**config.mk**
```make
export PLATFORM = asap7
export DESIGN_NAME = video_fetch_multi
export DESIGN_NICKNAME = d
export VERILOG_FILES = /design/src/rtl/video_fetch_multi.sv
export SDC_FILE = /design/constraint.sdc
export NUM_CORES = 1
export LEC_CHECK = 0
export BUFFER_PORTS_ARGS = -buffer_cell BUFx3_ASAP7_75t_R
export CAP_MARGIN = 5
export CORE_ASPECT_RATIO = 0.9
export CORE_MARGIN = 1.5
export CORE_UTILIZATION = 45
export CORNER = TC
export CTS_CLUSTER_SIZE = 40
export DETAILED_ROUTE_END_ITERATION = 7
export GPL_TIMING_DRIVEN = 0
export PLACE_DENSITY = 0.7
export SYNTH_ARGS = -nofsm -noshare
export SYNTH_HDL_FRONTEND = slang
export SYNTH_SLANG_ARGS = --single-unit
```
**constraint.sdc**
```tcl
# times in ps, capacitances in fF
create_clock -name clk -period 270 [get_ports clk]
set_input_delay 27 -clock clk [delete_from_list [all_inputs] [get_ports clk]]
set_output_delay 27 -clock clk [all_outputs]
set_load 0.5 [all_outputs]
```
**src/rtl/video_fetch_multi.sv**
```systemverilog
// Gathers WORDS 16-bit DRAM words per fetch period and hands them byte-swapped to the renderer.
// Define VFETCH_ERRCNT_EN to build the saturating err_cnt counter; otherwise err_cnt is tied to 0.
module video_fetch_multi #(
    parameter int WORDS    = 4,
    parameter int PER_LOG2 = 4,
    parameter int PTR_W    = $clog2(WORDS)
) (
    input  logic                  clk,
    input  logic                  rst_n,
    input  logic                  cend,
    input  logic                  pre_cend,
    input  logic                  vpix,
    input  logic                  fetch_start,
    input  logic                  fetch_end,
    input  logic [15:0]           video_data,
    input  logic                  video_strobe,
    output logic                  video_go,
    output logic                  fetch_sync,
    output logic [16*WORDS-1:0]   pic_bits,
    output logic                  pic_valid,
    output logic                  underrun,
    output logic                  overrun,
    input  logic                  err_clr,
    output logic [7:0]            err_cnt
);

    localparam int               CNT_W    = PTR_W + 1;
    localparam logic [CNT_W-1:0] FULL_CNT = CNT_W'(WORDS);

    function automatic logic [15:0] byte_swap16(input logic [15:0] w);
        return {w[7:0], w[15:8]};
    endfunction

    logic                  video_go_q,   video_go_d;
    logic [PER_LOG2-1:0]   per_cnt_q,    per_cnt_d;
    logic                  fetch_sync_q, fetch_sync_d;
    logic                  ptr_clr_q,    ptr_clr_d;
    logic [PTR_W-1:0]      ptr_q,        ptr_d;
    logic [CNT_W-1:0]      word_cnt_q,   word_cnt_d;
    logic [15:0]           wbuf_q [WORDS];
    logic [16*WORDS-1:0]   pic_bits_q,   pic_bits_d;
    logic                  pic_valid_q,  pic_valid_d;
    logic                  underrun_q,   underrun_d;
    logic                  overrun_q,    overrun_d;

    logic                  full_s;
    logic                  store_en_s;
    logic [PTR_W-1:0]      store_idx_s;
    logic                  underrun_ev_s;
    logic                  overrun_ev_s;

    // Bandwidth request, period counter and the two period strobes.
    always_comb begin
        video_go_d   = video_go_q;
        per_cnt_d    = per_cnt_q;
        if (fetch_start && vpix) begin
            video_go_d = 1'b1;
        end else if (fetch_end) begin
            video_go_d = 1'b0;
        end else begin
            video_go_d = video_go_q;
        end
        if (cend) begin
            if (fetch_start) begin
                per_cnt_d = '0;
            end else begin
                per_cnt_d = per_cnt_q + PER_LOG2'(1);
            end
        end else begin
            per_cnt_d = per_cnt_q;
        end
        fetch_sync_d = pre_cend && (per_cnt_q == PER_LOG2'(1));
        ptr_clr_d    = pre_cend && (per_cnt_q == PER_LOG2'(0));
    end

    // Fill pointer / word count; a strobe on the ptr_clr clk is the first word of the new period.
    always_comb begin
        full_s       = (word_cnt_q == FULL_CNT);
        ptr_d        = ptr_q;
        word_cnt_d   = word_cnt_q;
        store_en_s   = 1'b0;
        store_idx_s  = ptr_q;
        overrun_ev_s = 1'b0;
        if (ptr_clr_q) begin
            if (video_strobe) begin
                store_en_s  = 1'b1;
                store_idx_s = PTR_W'(0);
                ptr_d       = PTR_W'(1);
                word_cnt_d  = CNT_W'(1);
            end else begin
                ptr_d       = PTR_W'(0);
                word_cnt_d  = CNT_W'(0);
            end
        end else if (video_strobe) begin
            if (!full_s) begin
                store_en_s  = 1'b1;
                store_idx_s = ptr_q;
                ptr_d       = ptr_q + PTR_W'(1);
                word_cnt_d  = word_cnt_q + CNT_W'(1);
            end else begin
                overrun_ev_s = 1'b1;
            end
        end else begin
            ptr_d      = ptr_q;
            word_cnt_d = word_cnt_q;
        end
    end

    // Period close: latch the swapped buffer, judge completeness, update sticky flags.
    always_comb begin
        pic_bits_d    = pic_bits_q;
        pic_valid_d   = pic_valid_q;
        underrun_ev_s = fetch_sync_q && video_go_q && !full_s;
        if (fetch_sync_q) begin
            for (int i = 0; i < WORDS; i++) begin
                pic_bits_d[16*i +: 16] = byte_swap16(wbuf_q[i]);
            end
            pic_valid_d = full_s && video_go_q;
        end else begin
            pic_bits_d  = pic_bits_q;
            pic_valid_d = pic_valid_q;
        end
        if (err_clr) begin
            underrun_d = 1'b0;
            overrun_d  = 1'b0;
        end else begin
            underrun_d = underrun_q || underrun_ev_s;
            overrun_d  = overrun_q  || overrun_ev_s;
        end
    end

    // State registers.
    always_ff @(posedge clk or negedge rst_n) begin
        if (!rst_n) begin
            video_go_q   <= 1'b0;
            per_cnt_q    <= '0;
            fetch_sync_q <= 1'b0;
            ptr_clr_q    <= 1'b0;
            ptr_q        <= '0;
            word_cnt_q   <= '0;
            for (int i = 0; i < WORDS; i++) begin
                wbuf_q[i] <= 16'h0000;
            end
            pic_bits_q   <= '0;
            pic_valid_q  <= 1'b0;
            underrun_q   <= 1'b0;
            overrun_q    <= 1'b0;
        end else begin
            video_go_q   <= video_go_d;
            per_cnt_q    <= per_cnt_d;
            fetch_sync_q <= fetch_sync_d;
            ptr_clr_q    <= ptr_clr_d;
            ptr_q        <= ptr_d;
            word_cnt_q   <= word_cnt_d;
            if (store_en_s) begin
                wbuf_q[store_idx_s] <= video_data;
            end
            pic_bits_q   <= pic_bits_d;
            pic_valid_q  <= pic_valid_d;
            underrun_q   <= underrun_d;
            overrun_q    <= overrun_d;
        end
    end

`ifdef VFETCH_ERRCNT_EN
    logic [7:0] err_cnt_q, err_cnt_d;

    // Counts every error event, even with the flag already sticky; clear wins, saturates at 255.
    always_comb begin
        if (err_clr) begin
            err_cnt_d = 8'h00;
        end else if ((underrun_ev_s || overrun_ev_s) && (err_cnt_q != 8'hFF)) begin
            err_cnt_d = err_cnt_q + 8'h01;
        end else begin
            err_cnt_d = err_cnt_q;
        end
    end

    // Error counter register.
    always_ff @(posedge clk or negedge rst_n) begin
        if (!rst_n) begin
            err_cnt_q <= 8'h00;
        end else begin
            err_cnt_q <= err_cnt_d;
        end
    end

    assign err_cnt = err_cnt_q;
`else
    assign err_cnt = 8'h00;
`endif

    assign video_go   = video_go_q;
    assign fetch_sync = fetch_sync_q;
    assign pic_bits   = pic_bits_q;
    assign pic_valid  = pic_valid_q;
    assign underrun   = underrun_q;
    assign overrun    = overrun_q;

endmodule

```
Word level (Yosys, flattened, before mapping)
Index checks and enable logic that the tools add are counted.

cells by class
  multiplexer cells = 25
  reduce and logical (&&, ||, !) cells = 14
  order comparisons = 2
  equality and inequality tests = 3
  bitwise operators = 1
  add/sub/neg operators = 3

operators with widths
  kind                                                                          number
  64-bit bitwise mux                                                            1
  16-bit demux with 2-bit select                                                1
  16-bit 2-to-1 mux                                                             1
  1-bit 2-to-1 mux                                                              13
  2-bit 2-to-1 mux                                                              5
  3-bit 2-to-1 mux                                                              3
  1-bit logical AND                                                             7
  4-bit by 1-bit adder with 4-bit output, second input constant                 1
  4-bit by 1-bit == test with 1-bit output, second input constant               1
  4-bit logical NOT                                                             1
  4-bit 2-to-1 mux                                                              1
  2-bit nonzero test                                                            2
  3-bit by 1-bit adder with 3-bit output, second input constant                 1
  3-bit == test, second input constant                                          1
  3-bit greater-or-equal comparator, second input constant                      1
  3-bit by 1-bit less-than comparator with 1-bit output, second input constant  1
  2-bit inverter with 3-bit output                                              1
  2-bit by 1-bit adder with 2-bit output, second input constant                 1
  1-bit logical OR                                                              2
  2-bit inequality test, second input constant                                  1
  2-bit AND reduction                                                           1
  1-bit logical NOT                                                             1

storage, ports and cells
  input bits = 25
  register bits = 143
  output and inout port bits = 77
  word-level logic and storage cells = 62

Longest topological paths before layout
Gate-level depths: netlist of run 1.

  depth after elaboration = 8
  depth in mapped cells = 7
  mapped depth without buffers = 4

Worst setup path before layout of run 1
OpenSTA, ideal clock, no wires.

  path kind = reg2reg
  from = register word_cnt_q[0]
  to = register wbuf_q[22] (netlist name)
  library setup time = 18.7 ps
  cell stages (with the launch flop) = 6
  buffers on the path = 1
  path slack = 13.9 ps
  data arrival time = 237.4 ps
  period minus slack after synthesis = 256.1 ps
  data required time = 251.3 ps
  cell sequence = DFFASRHQNx1 > AND2x4 > AOI211x1 > NAND2x2 > BUFx6f > AO21x2

on the way
  longest elaborated chain between the ends = 4

ends and longest elaborated chain
  item                             RTL line  text
  from (decl)                      39        logic [CNT_W-1:0] word_cnt_q, word_cnt_d;
  from (signal assigned)           154       word_cnt_q <= word_cnt_d;
  3-bit == test                    78        full_s = (word_cnt_q == FULL_CNT);
  1-bit 2-to-1 mux                 95        if (!full_s) begin
  1-bit 2-to-1 mux                 94        end else if (video_strobe) begin
  1-bit 2-to-1 mux                 84        if (ptr_clr_q) begin
  to (signal, indexed assignment)  156       wbuf_q[store_idx_s] <= video_data;
  to (decl)                        40        logic [15:0] wbuf_q [WORDS];

Every way passes these cells.
A chain may end at the register's enable or synchronous reset.

Final worst setup path of run 1
  from = register fetch_sync_q (netlist: fetch_sync)
  to = output fetch_sync

RTL lines
  item                    RTL line  text
  from (decl)             36        logic fetch_sync_q, fetch_sync_d;
  from (signal assigned)  151       fetch_sync_q <= fetch_sync_d;
  to (decl)               18        output logic fetch_sync,

No word-level cell between the ends.

==> run summary, run 1 <==
Layout Skew -> 5.54 ps
Top delay family on crit path -> buffers and inverters
DP Area -> 111 um2
Multi-input gate area -> 29.6 um2
Row cnt -> 49
CORE AREA -> 199 um2
PwrDens -> 24300 nW/um2
YS warnings -> 1
Distinct cells, synth -> 29
Static Leak -> 85.3 nW
Gpl congestion -> 0.555
All-Layer GR Usage -> 8.19%
Hold Path Class -> input port to flop
Max clock buf depth -> 2
Starting Density -> 46.3%
M4 routed WL -> 212 um
Arrival time at the worst endpoint -> 234 ps
Worst-path cell chain -> BUFx2 > INVx4 > BUFx3
HPWL after detailed placement -> 1390 um
Setup_tns -> 0 ps
First-pass GRT wire length -> 3130 um
Placed cell count -> 961
Most frequent cells in the layout -> 143 x DFFASRHQNx1, 143 x TIEHIx1, 126 x INVx1, 104 x BUFx3, 103 x BUFx2
Worst vdd ir -> 6.93 mV
Status -> complete, no violations
Die Height -> 16.6 um
Register bit count reported by yosys -> 143
Post-Syn Area -> 92.4 um2
CTS clk-pin slew, worst paths -> 16 ps
Layout fillers -> 1083
CTS tree -> built
Post-Synthesis Cells -> 619
Slowest stage delay, CP -> 55 ps
Setup repair after global routing missed its margin -> no
FF+latch area -> 54.2 um2
Period minus WS final -> 261 ps
Syn_area_per_cell -> 0.149 um2
Largest net degree at the start of global routing -> 49
CTS root buffer -> BUFx4
Final count of negative-setup-slack endpoints -> 0
H-tree depth -> 4
Bufs and invs on worst path -> 3
Final Util -> 61.2%
Die Area -> 300 um2
Layout Nets -> 985
CP required -> 243 ps
Seq/Total Area, Yosys -> 58.7%
Remaining Overflow, GRT -> 0
Critical path peak fanout -> 15
CTS Sinks -> 143
Total number of vias -> 6545
Final Slew Violations -> 0
Crit share post-route -> 96.7%
Crit Path Category -> flop to output port
Remaining DRCs -> 0
Number of port buffers -> 92
Vias in the first global route -> 6071
Die width -> 18.1 um
Max Clock Freq -> 3830 MHz
Num CTS Buffers -> 17
Nature of the critical path endpoint -> output port
Worst path slowest cell -> DFFASRHQNx1
Crit start category -> flop
DR WL/cell -> 1.87 um
Max Cap Viol -> 0
Worst-Margin Slew -> 130 ps
Max-Slew Margin vs Limit -> 59.3%
M2 wire length -> 703 um
Clk Latency, worst-skew pair -> 84 ps
Layout cell share with drive strength beyond 1 -> 37.7%
First-pass detailed-route iteration total -> 4
Routed vias/inst -> 6.11
Routed M3 length -> 1020 um
# IOs -> 102
Area grow syn2layout -> 32.0%
Total Wirelength -> 2000 um
Non-Filler Instances -> 1071
Final Cell Area -> 122 um2
Final hold vios -> 0
Initial DRC Count -> 188
Final ANT Viol Nets -> 0
# diodes -> 0
[layout make-up]
class | count | share of cell area, %
multi-input cells | 308 | 24.3
plain buffers | 37 | 2.38
repair buffers | 174 | 12.3
clock buffers | 24 | 3.73
tie cells | 151 | 5.42
well taps | 98 | 2.34
inverters | 128 | 4.64
clock inverters | 8 | 0.502
flip-flops and latches | 143 | 44.5
[worst reg2reg max path, stage delays in order, from the launching register on]
cell	delay, ps
DFFASRHQNx1	75
NAND2x2	30
AOI21x1	33
NAND2x2	38
BUFx3	37
OA21x2	26
[through the flow]
stage	power [mW]	setup WS, ps	hold slack, ps
5_1_grt	3.07	0.343	0.528
3_5_place_dp	2.35	-8.46	38.8
2_1_floorplan	2.00	13.9	5.84
4_1_cts	2.97	1.32	0.425
6_report	2.97	8.94	2.75
3_3_place_gp	2.34	-7.23	38.5
[report_power, final]
part | leakage [nW] | switching, mW | internal (mW) | total, mW
Clock | 7.33 | 0.245 | 0.353 | 0.598
Sequential | 25.5 | 0.172 | 1.05 | 1.22
Combinational | 52.5 | 0.487 | 0.658 | 1.15
[routing by layer]
layer	vias to the layer above	GRT usage (%)	part of all wire [%]
M7	-	0	0
M1	2455	-	-
M3	426	16.7	51
M5	0	2.57	3.3
M4	76	2.31	11
M2	3588	18.4	35
M6	0	0	0
[registers in the layout (all words and copies together) (netlist names)]
signal	flops
pic_valid	1
ptr_clr_q	1
pic_bits	64
underrun	1
overrun	1
ptr_q	2
fetch_sync	1
per_cnt_q	4
video_go	1
word_cnt_q	3
wbuf_q	64
[synth_stat cells]
cell type / n / share of area [%]
AND3x1: 36 / 3.4
TIEHIx1: 1 / 0.047
AO22x1: 1 / 0.14
AO21x1: 45 / 4.3
NOR2x2: 1 / 0.16
XNOR2x2: 1 / 0.17
AND2x4: 1 / 0.16
DFFASRHQNx1: 143 / 59
OR2x2: 1 / 0.095
BUFx3: 8 / 0.76
AND4x1: 1 / 0.11
NAND2x1: 86 / 8.1
OAI21x1: 3 / 0.38
NOR2x1: 3 / 0.28
NAND2x2: 2 / 0.32
OA211x2: 1 / 0.13
OR3x1: 4 / 0.38
AOI21x1: 2 / 0.25
AO21x2: 10 / 1.1
OA21x2: 100 / 11
AOI211x1: 2 / 0.38
AND5x1: 3 / 0.38
AO211x2: 1 / 0.25
BUFx2: 29 / 2.3
TIELOx1: 1 / 0.047
INVx1: 128 / 6.1
BUFx6f: 1 / 0.16
AND2x2: 3 / 0.28
AO32x1: 1 / 0.13
[kinds of logic after synthesis]
| kind of cell | count (synthesis) | share of synthesized area, % |
|---|---|---|
| AO/OA/AOI/OAI | 166 | 18.1 |
| XOR/XNOR | 1 | 0.174 |
| buffers and inverters | 166 | 9.26 |
| flip-flops | 143 | 58.7 |
| other | 2 | 0.0947 |
| AND/OR/NAND/NOR | 141 | 13.7 |
[what timing repair did]
item,CTS,global route
endpoints found under the setup margin,20,11
pin swaps,0,1
hold endpoints to repair,115,0
gates resized for setup,3,3
hold buffers,75,0
setup buffers,1,3
[path summary, 6_finish.rpt]
check	from	to	slack, ps	depth (start not counted)
max	fetch_sync$_DFF_PN0_	fetch_sync	9	3
max reg2reg	ptr_clr_q$_DFF_PN0_	wbuf_q[35]$_DFFE_PN0P_	11	5
max in group asynchronous	rst_n	wbuf_q[19]$_DFFE_PN0P_	154	7
min in group asynchronous	rst_n	pic_bits[57]$_DFFE_PN0P_	7	5
min	cend	per_cnt_q[3]$_DFFE_PN0P_	3	4
min reg2reg	wbuf_q[42]$_DFFE_PN0P_	pic_bits[18]$_DFFE_PN0P_	67	2
(Power assumes the default switching activity.)
==> run 2: changes to the inputs <==
--- a/config.mk
+++ b/config.mk
@@ -16,4 +16,5 @@
 export GPL_TIMING_DRIVEN = 0
 export PLACE_DENSITY = 0.7
+export SLEW_MARGIN = 30
 export SYNTH_ARGS = -nofsm -noshare
 export SYNTH_HDL_FRONTEND = slang
==> constraint.sdc (replaced) <==
# times in ps, capacitances in fF
create_clock -name clk -period 270 [get_ports clk]
set_input_delay 40.5 -clock clk [delete_from_list [all_inputs] [get_ports clk]]
set_output_delay 40.5 -clock clk [all_outputs]
set_load 0.5 [all_outputs]
==> run summary, run 2 (same netlist as run 1, synthesis figures left out) <==
Max Cap Viol -> 0 (unchanged)
Multi-input gate area -> 29.6 um2 (unchanged)
Die Height -> 16.6 um (unchanged)
Largest net degree at the start of global routing -> 63 (+29%)
Crit share post-route -> 96.4% (-0.24 points)
Routed vias/inst -> 6.18 (+1.2%)
Crit Path Category -> flop to flop
All-Layer GR Usage -> 7.91% (-0.28 points)
Worst-Margin Slew -> 132 ps (+1.83 ps)
Remaining DRCs -> 0 (unchanged)
Critical path peak fanout -> 10 (-5)
# IOs -> 102 (unchanged)
M4 routed WL -> 220 um (+3.8%)
Area grow syn2layout -> 29.4%
H-tree depth -> 4 (unchanged)
Setup repair after global routing missed its margin -> no
Period minus WS final -> 260 ps (-0.650 ps)
Gpl congestion -> 0.555 (unchanged)
CTS clk-pin slew, worst paths -> 15 ps (about the same)
Total Wirelength -> 1940 um (-3.2%)
Worst-path cell chain -> AND2x4 > AOI211x1 > NAND2x2 > BUFx6f > AO21x2
Row cnt -> 49 (unchanged)
Max clock buf depth -> 2 (unchanged)
Final Util -> 60.0% (-1.2 points)
Status -> complete, no violations
PwrDens -> 24900 nW/um2 (+2.3%)
Arrival time at the worst endpoint -> 323 ps (+89 ps)
Max Clock Freq -> 3840 MHz (+0.25%)
Number of port buffers -> 92 (unchanged)
Top sig layer -> M5
Reg2reg path depth -> 5 (unchanged)
Nature of the critical path endpoint -> flop
Total number of vias -> 6398 (-2.2%)
Crit start category -> flop
CTS Sinks -> 143 (unchanged)
Starting Density -> 46.3% (unchanged)
Worst vdd ir -> 6.65 mV (-4.1%)
Die Area -> 300 um2 (unchanged)
Layout cell share with drive strength beyond 1 -> 35.3% (-2.4 points)
First-pass detailed-route iteration total -> 4 (unchanged)
First-pass GRT wire length -> 3030 um (-3.0%)
CTS root buffer -> BUFx4
Slowest stage delay, CP -> 74 ps (+19 ps)
FF+latch area -> 54.2 um2 (unchanged)
Layout Skew -> 5.22 ps (-0.316 ps)
HPWL after detailed placement -> 1370 um (-1.3%)
Die width -> 18.1 um (unchanged)
Static Leak -> 83.7 nW (-1.9%)
CP required -> 333 ps (+90 ps)
Final hold vios -> 0 (unchanged)
Max-Slew Margin vs Limit -> 58.7% (-0.57 points)
Final ANT Viol Nets -> 0 (unchanged)
Initial DRC Count -> 139 (-26%)
Final Slew Violations -> 0 (unchanged)
CORE AREA -> 199 um2 (unchanged)
Vias in the first global route -> 5816 (-4.2%)
Final count of negative-setup-slack endpoints -> 0 (unchanged)
CTS tree -> built
Routed M3 length -> 960 um (-5.8%)
Layout Nets -> 950 (-3.6%)
# diodes -> 0 (unchanged)
WHS Path Cells -> 3 (-1)
M2 wire length -> 705 um (+0.28%)
Hold Path Class -> input port to flop
Pre-CTS setup slack -> -8.31 ps (+0.149 ps)
Most frequent cells in the layout -> 143 x DFFASRHQNx1, 143 x TIEHIx1, 126 x INVx1, 110 x BUFx3, 100 x OA21x2
Remaining Overflow, GRT -> 0 (unchanged)
Layout fillers -> 1095 (+1.1%)
DR WL/cell -> 1.87 um (+0.17%)
Clk Latency, worst-skew pair -> 83 ps (about the same)
Final WS setup -> 9.59 ps (+0.650 ps)
Worst path slowest cell -> DFFASRHQNx1
Num CTS Buffers -> 17 (unchanged)
## run 2: where the power goes
| part | switching [mW] | leakage, nW | internal, mW |
|---|---|---|---|
| logic | 0.483 | 50.6 | 0.653 |
| registers | 0.172 | 25.5 | 1.05 |
| clock network | 0.231 | 7.67 | 0.386 |
| total | 0.886 | 83.7 | 2.09 |
## run 2: stage by stage
stage               instances  total power, mW  area [um2]  hold WS (ps)  setup TNS (ps)
global route             1035             3.08         120         0.609               0
global placement          958             2.34         110          52.0           -69.5
floorplan                 768             2.00        98.9          19.3               0
finish                   1035             2.98         120          4.35               0
detailed placement        960             2.35         111          41.9           -87.7
CTS                      1028             2.98         119          2.54               0
## run 2: cell type report
class,instances,share of cell area (%)
buffer,37,2.44
timing repair buffer,139,10.4
sequential,143,45.3
inverter,128,4.74
multi-input combinational,308,24.7
clock inverter,2,0.134
tap,98,2.39
tie,151,5.52
clock buffer,29,4.33
## run 2: per-layer routing
layer	GRT usage (%)	up-vias
M5	2.07	0
M6	0	0
M2	19.1	3529
M1	-	2384
M4	2.17	71
M7	0	-
M3	15.5	414
## run 2: path summary, 6_finish.rpt
check                                           from  slack, ps                        to
min in group asynchronous                      rst_n         18  pic_bits[58]$_DFFE_PN0P_
max in group asynchronous                      rst_n        168    wbuf_q[28]$_DFFE_PN0P_
max                        word_cnt_q[1]$_DFFE_PN0P_         10    wbuf_q[29]$_DFFE_PN0P_
max reg2reg                word_cnt_q[1]$_DFFE_PN0P_         10    wbuf_q[29]$_DFFE_PN0P_
min reg2reg                   wbuf_q[42]$_DFFE_PN0P_         68  pic_bits[18]$_DFFE_PN0P_
min                                    video_data[8]          4     wbuf_q[8]$_DFFE_PN0P_
## run 2: worst max-delay path: cells and delay by family (launching register included)
| family | cells | cell delay (ps) |
|---|---|---|
| flip-flops | 1 | 74 |
| AND/OR/NAND/NOR | 2 | 70 |
| AO/OA/AOI/OAI | 2 | 63 |
| buffers and inverters | 1 | 28 |
## run 2: repair_timing
item,CTS,global route
hold buffers,35,1
pin swaps,0,1
setup buffers,3,6
endpoints found under the setup margin,20,18
resized for setup,5,3
hold endpoints to repair,119,2
==> run 3: changes to the inputs <==
ABC_AREA = 0   (was default)
GPL_TIMING_DRIVEN = default   (was 0)
PLACE_DENSITY = 0.67   (was 0.7)
==> run summary, run 3 (same netlist as run 1, synthesis figures left out) <==
CORE AREA -> 199 um2 (unchanged)
Clock power frac -> 20.7% (about the same)
CTS clk-pin slew, worst paths -> 15 ps (about the same)
Layout cell share with drive strength beyond 1 -> 33.0% (-2.3 points)
Area grow syn2layout -> 26.8%
Die width -> 18.1 um (unchanged)
Final Slew Violations -> 0 (unchanged)
Max clock buf depth -> 2 (unchanged)
CTS root buffer -> BUFx4
# diodes -> 0 (unchanged)
Critical path peak fanout -> 17 (+7)
Layout Skew -> 4.89 ps (-0.330 ps)
Combinational Power Share -> 37.8% (-0.3 points)
Status -> complete, no violations
Worst vdd ir -> 6.33 mV (-4.8%)
Number of port buffers -> 93 (+1.1%)
CTS tree -> built
Routed vias/inst -> 6.21 (+0.41%)
Sw Ratio -> 29.8% (about the same)
Total number of vias -> 6244 (-2.4%)
Arrival time at the worst endpoint -> 220 ps (-103 ps)
Crit path from -> fetch_sync$_DFF_PN0_
Period minus WS final -> 261 ps (+0.270 ps)
Remaining Overflow, GRT -> 0 (unchanged)
Num CTS Buffers -> 17 (unchanged)
Final ANT Viol Nets -> 0 (unchanged)
Largest net degree at the start of global routing -> 99 (+57%)
Starting Density -> 46.3% (unchanged)
Static Leak -> 80.1 nW (-4.3%)
Worst Hold Margin -> 4.80 ps (+0.447 ps)
All-Layer GR Usage -> 7.76% (-0.15 points)
Final Util -> 58.8% (-1.2 points)
Nature of the critical path endpoint -> output port
Max Clock Freq -> 3840 MHz (-0.10%)
Final hold vios -> 0 (unchanged)
PwrDens -> 25100 nW/um2 (+0.92%)
First-pass detailed-route iteration total -> 4 (unchanged)
Max Cap Viol -> 0 (unchanged)
Final count of negative-setup-slack endpoints -> 0 (unchanged)
Worst-Margin Slew -> 160 ps (+28.2 ps)
Min-delay src -> video_data[1]
# IOs -> 102 (unchanged)
Max-Slew Margin vs Limit -> 49.9% (-8.8 points)
First-pass GRT wire length -> 2980 um (-1.8%)
Internal Pwr Total -> 2.07 mW (-1.1%)
CP required -> 230 ps (-103 ps)
Seq pwr share -> 41.5% (+0.4 points)
DR WL/cell -> 1.89 um (+1.1%)
Crit share post-route -> 96.5% (+0.10 points)
Most frequent cells in the layout -> 143 x DFFASRHQNx1, 143 x TIEHIx1, 127 x INVx1, 100 x OA21x2, 100 x BUFx3
Crit start category -> flop
Clk Latency, worst-skew pair -> 83 ps (about the same)
Die Area -> 300 um2 (unchanged)
FF-to-FF setup slack -> 16 ps (+6 ps)
Hold Path Class -> input port to flop
Crit Path Category -> flop to output port
NetSw -> 0.876 mW (-1.1%)
Initial DRC Count -> 167 (+20%)
CTS Sinks -> 143 (unchanged)
Remaining DRCs -> 0 (unchanged)
Total Wirelength -> 1900 um (-1.7%)
Layout Nets -> 921 (-3.1%)
Die Height -> 16.6 um (unchanged)
H-tree depth -> 4 (unchanged)
Row cnt -> 49 (unchanged)
Gpl congestion -> 0.574 (+3.3%)
Worst reg2reg startpoint -> ptr_clr_q$_DFF_PN0_
Vias in the first global route -> 5676 (-2.4%)
HPWL after detailed placement -> 1300 um (-4.8%)
==> run 3: cell types whose count changed in the layout (fill, tap and decap cells not counted) <==
cell / previous run / this run
BUFx10: 20 / 21
BUFx2: 66 / 43
BUFx24: 2 / 1
BUFx3: 110 / 100
BUFx4: 1 / 3
BUFx6f: 2 / 5
BUFx8: 4 / 3
INVx1: 126 / 127
INVx3: 1 / 0
INVx4: 1 / 2
INVx5: 1 / 0
NAND2x1: 85 / 86
NAND2x2: 3 / 2
==> run 3: critical path, stage by stage (launching register included) <==
cell and delay [ps]:
DFFASRHQNx1 65, INVx2 19, BUFx10 28, BUFx6f 20
==> run 3: worst paths after layout <==
| check | to | cells after the start |
|---|---|---|
| worst min-delay path | wbuf_q[1]$_DFFE_PN0P_ | 3 |
| worst min register to register | pic_bits[17]$_DFFE_PN0P_ | 2 |
| min in group asynchronous | pic_bits[54]$_DFFE_PN0P_ | 4 |
| worst max-delay path | fetch_sync | 3 |
| worst max register to register | wbuf_q[63]$_DFFE_PN0P_ | 4 |
| max in group asynchronous | pic_bits[47]$_DFFE_PN0P_ | 4 |
==> run 3: layer usage <==
layer / wire [um] / share of wire (%) / vias up / global-route usage, %
M1: - / - / 2326 / -
M2: 726 / 38 / 3415 / 19.0
M3: 916 / 48 / 423 / 14.8
M4: 209 / 11 / 80 / 2.29
M5: 51 / 2.7 / 0 / 2.11
M6: 0 / 0 / 0 / 0
M7: 0 / 0 / - / 0
==> run 3: layout make-up <==
cell class | instances | area, um2
tie cells | 151 | 6.60
clock inverters | 2 | 0.175
well taps | 98 | 2.86
repair buffers | 147 | 13.1
inverters | 128 | 5.61
fillers | 1048 | 82.2
flip-flops and latches | 143 | 54.2
clock buffers | 29 | 5.07
multi-input cells | 308 | 29.5
==> run 3: stage by stage <==
step | area [um2] | total power [mW] | TNS (ps) | setup WS, ps | std cells
floorplan | 98.9 | 2.00 | 0 | 13.9 | 768
global placement | 109 | 2.32 | 0 | 27.1 | 934
detailed placement | 109 | 2.34 | 0 | 22.7 | 934
CTS | 117 | 2.96 | 0 | 3.93 | 1000
global route | 117 | 3.05 | -0.195 | -0.195 | 1006
finish | 117 | 2.94 | 0 | 9.32 | 1006
==> run 3: power by group through the flow <==
stage	Combinational (mW)	Sequential [mW]	Clock, mW
detailed placement	1.10	1.24	0
global route	1.18	1.24	0.635
finish	1.11	1.22	0.608
global placement	1.09	1.23	0
CTS	1.12	1.22	0.614
floorplan	0.783	1.21	0
==> run 3: what timing repair did <==
| action | CTS | global route |
|---|---|---|
| pin swaps | 0 | 0 |
| setup buffers | 1 | 1 |
| resized for setup | 1 | 2 |
| hold endpoints to repair | 105 | 12 |
| hold buffers | 34 | 4 |
| endpoints found under the setup margin | 1 | 1 |
| gates cloned | 0 | 1 |
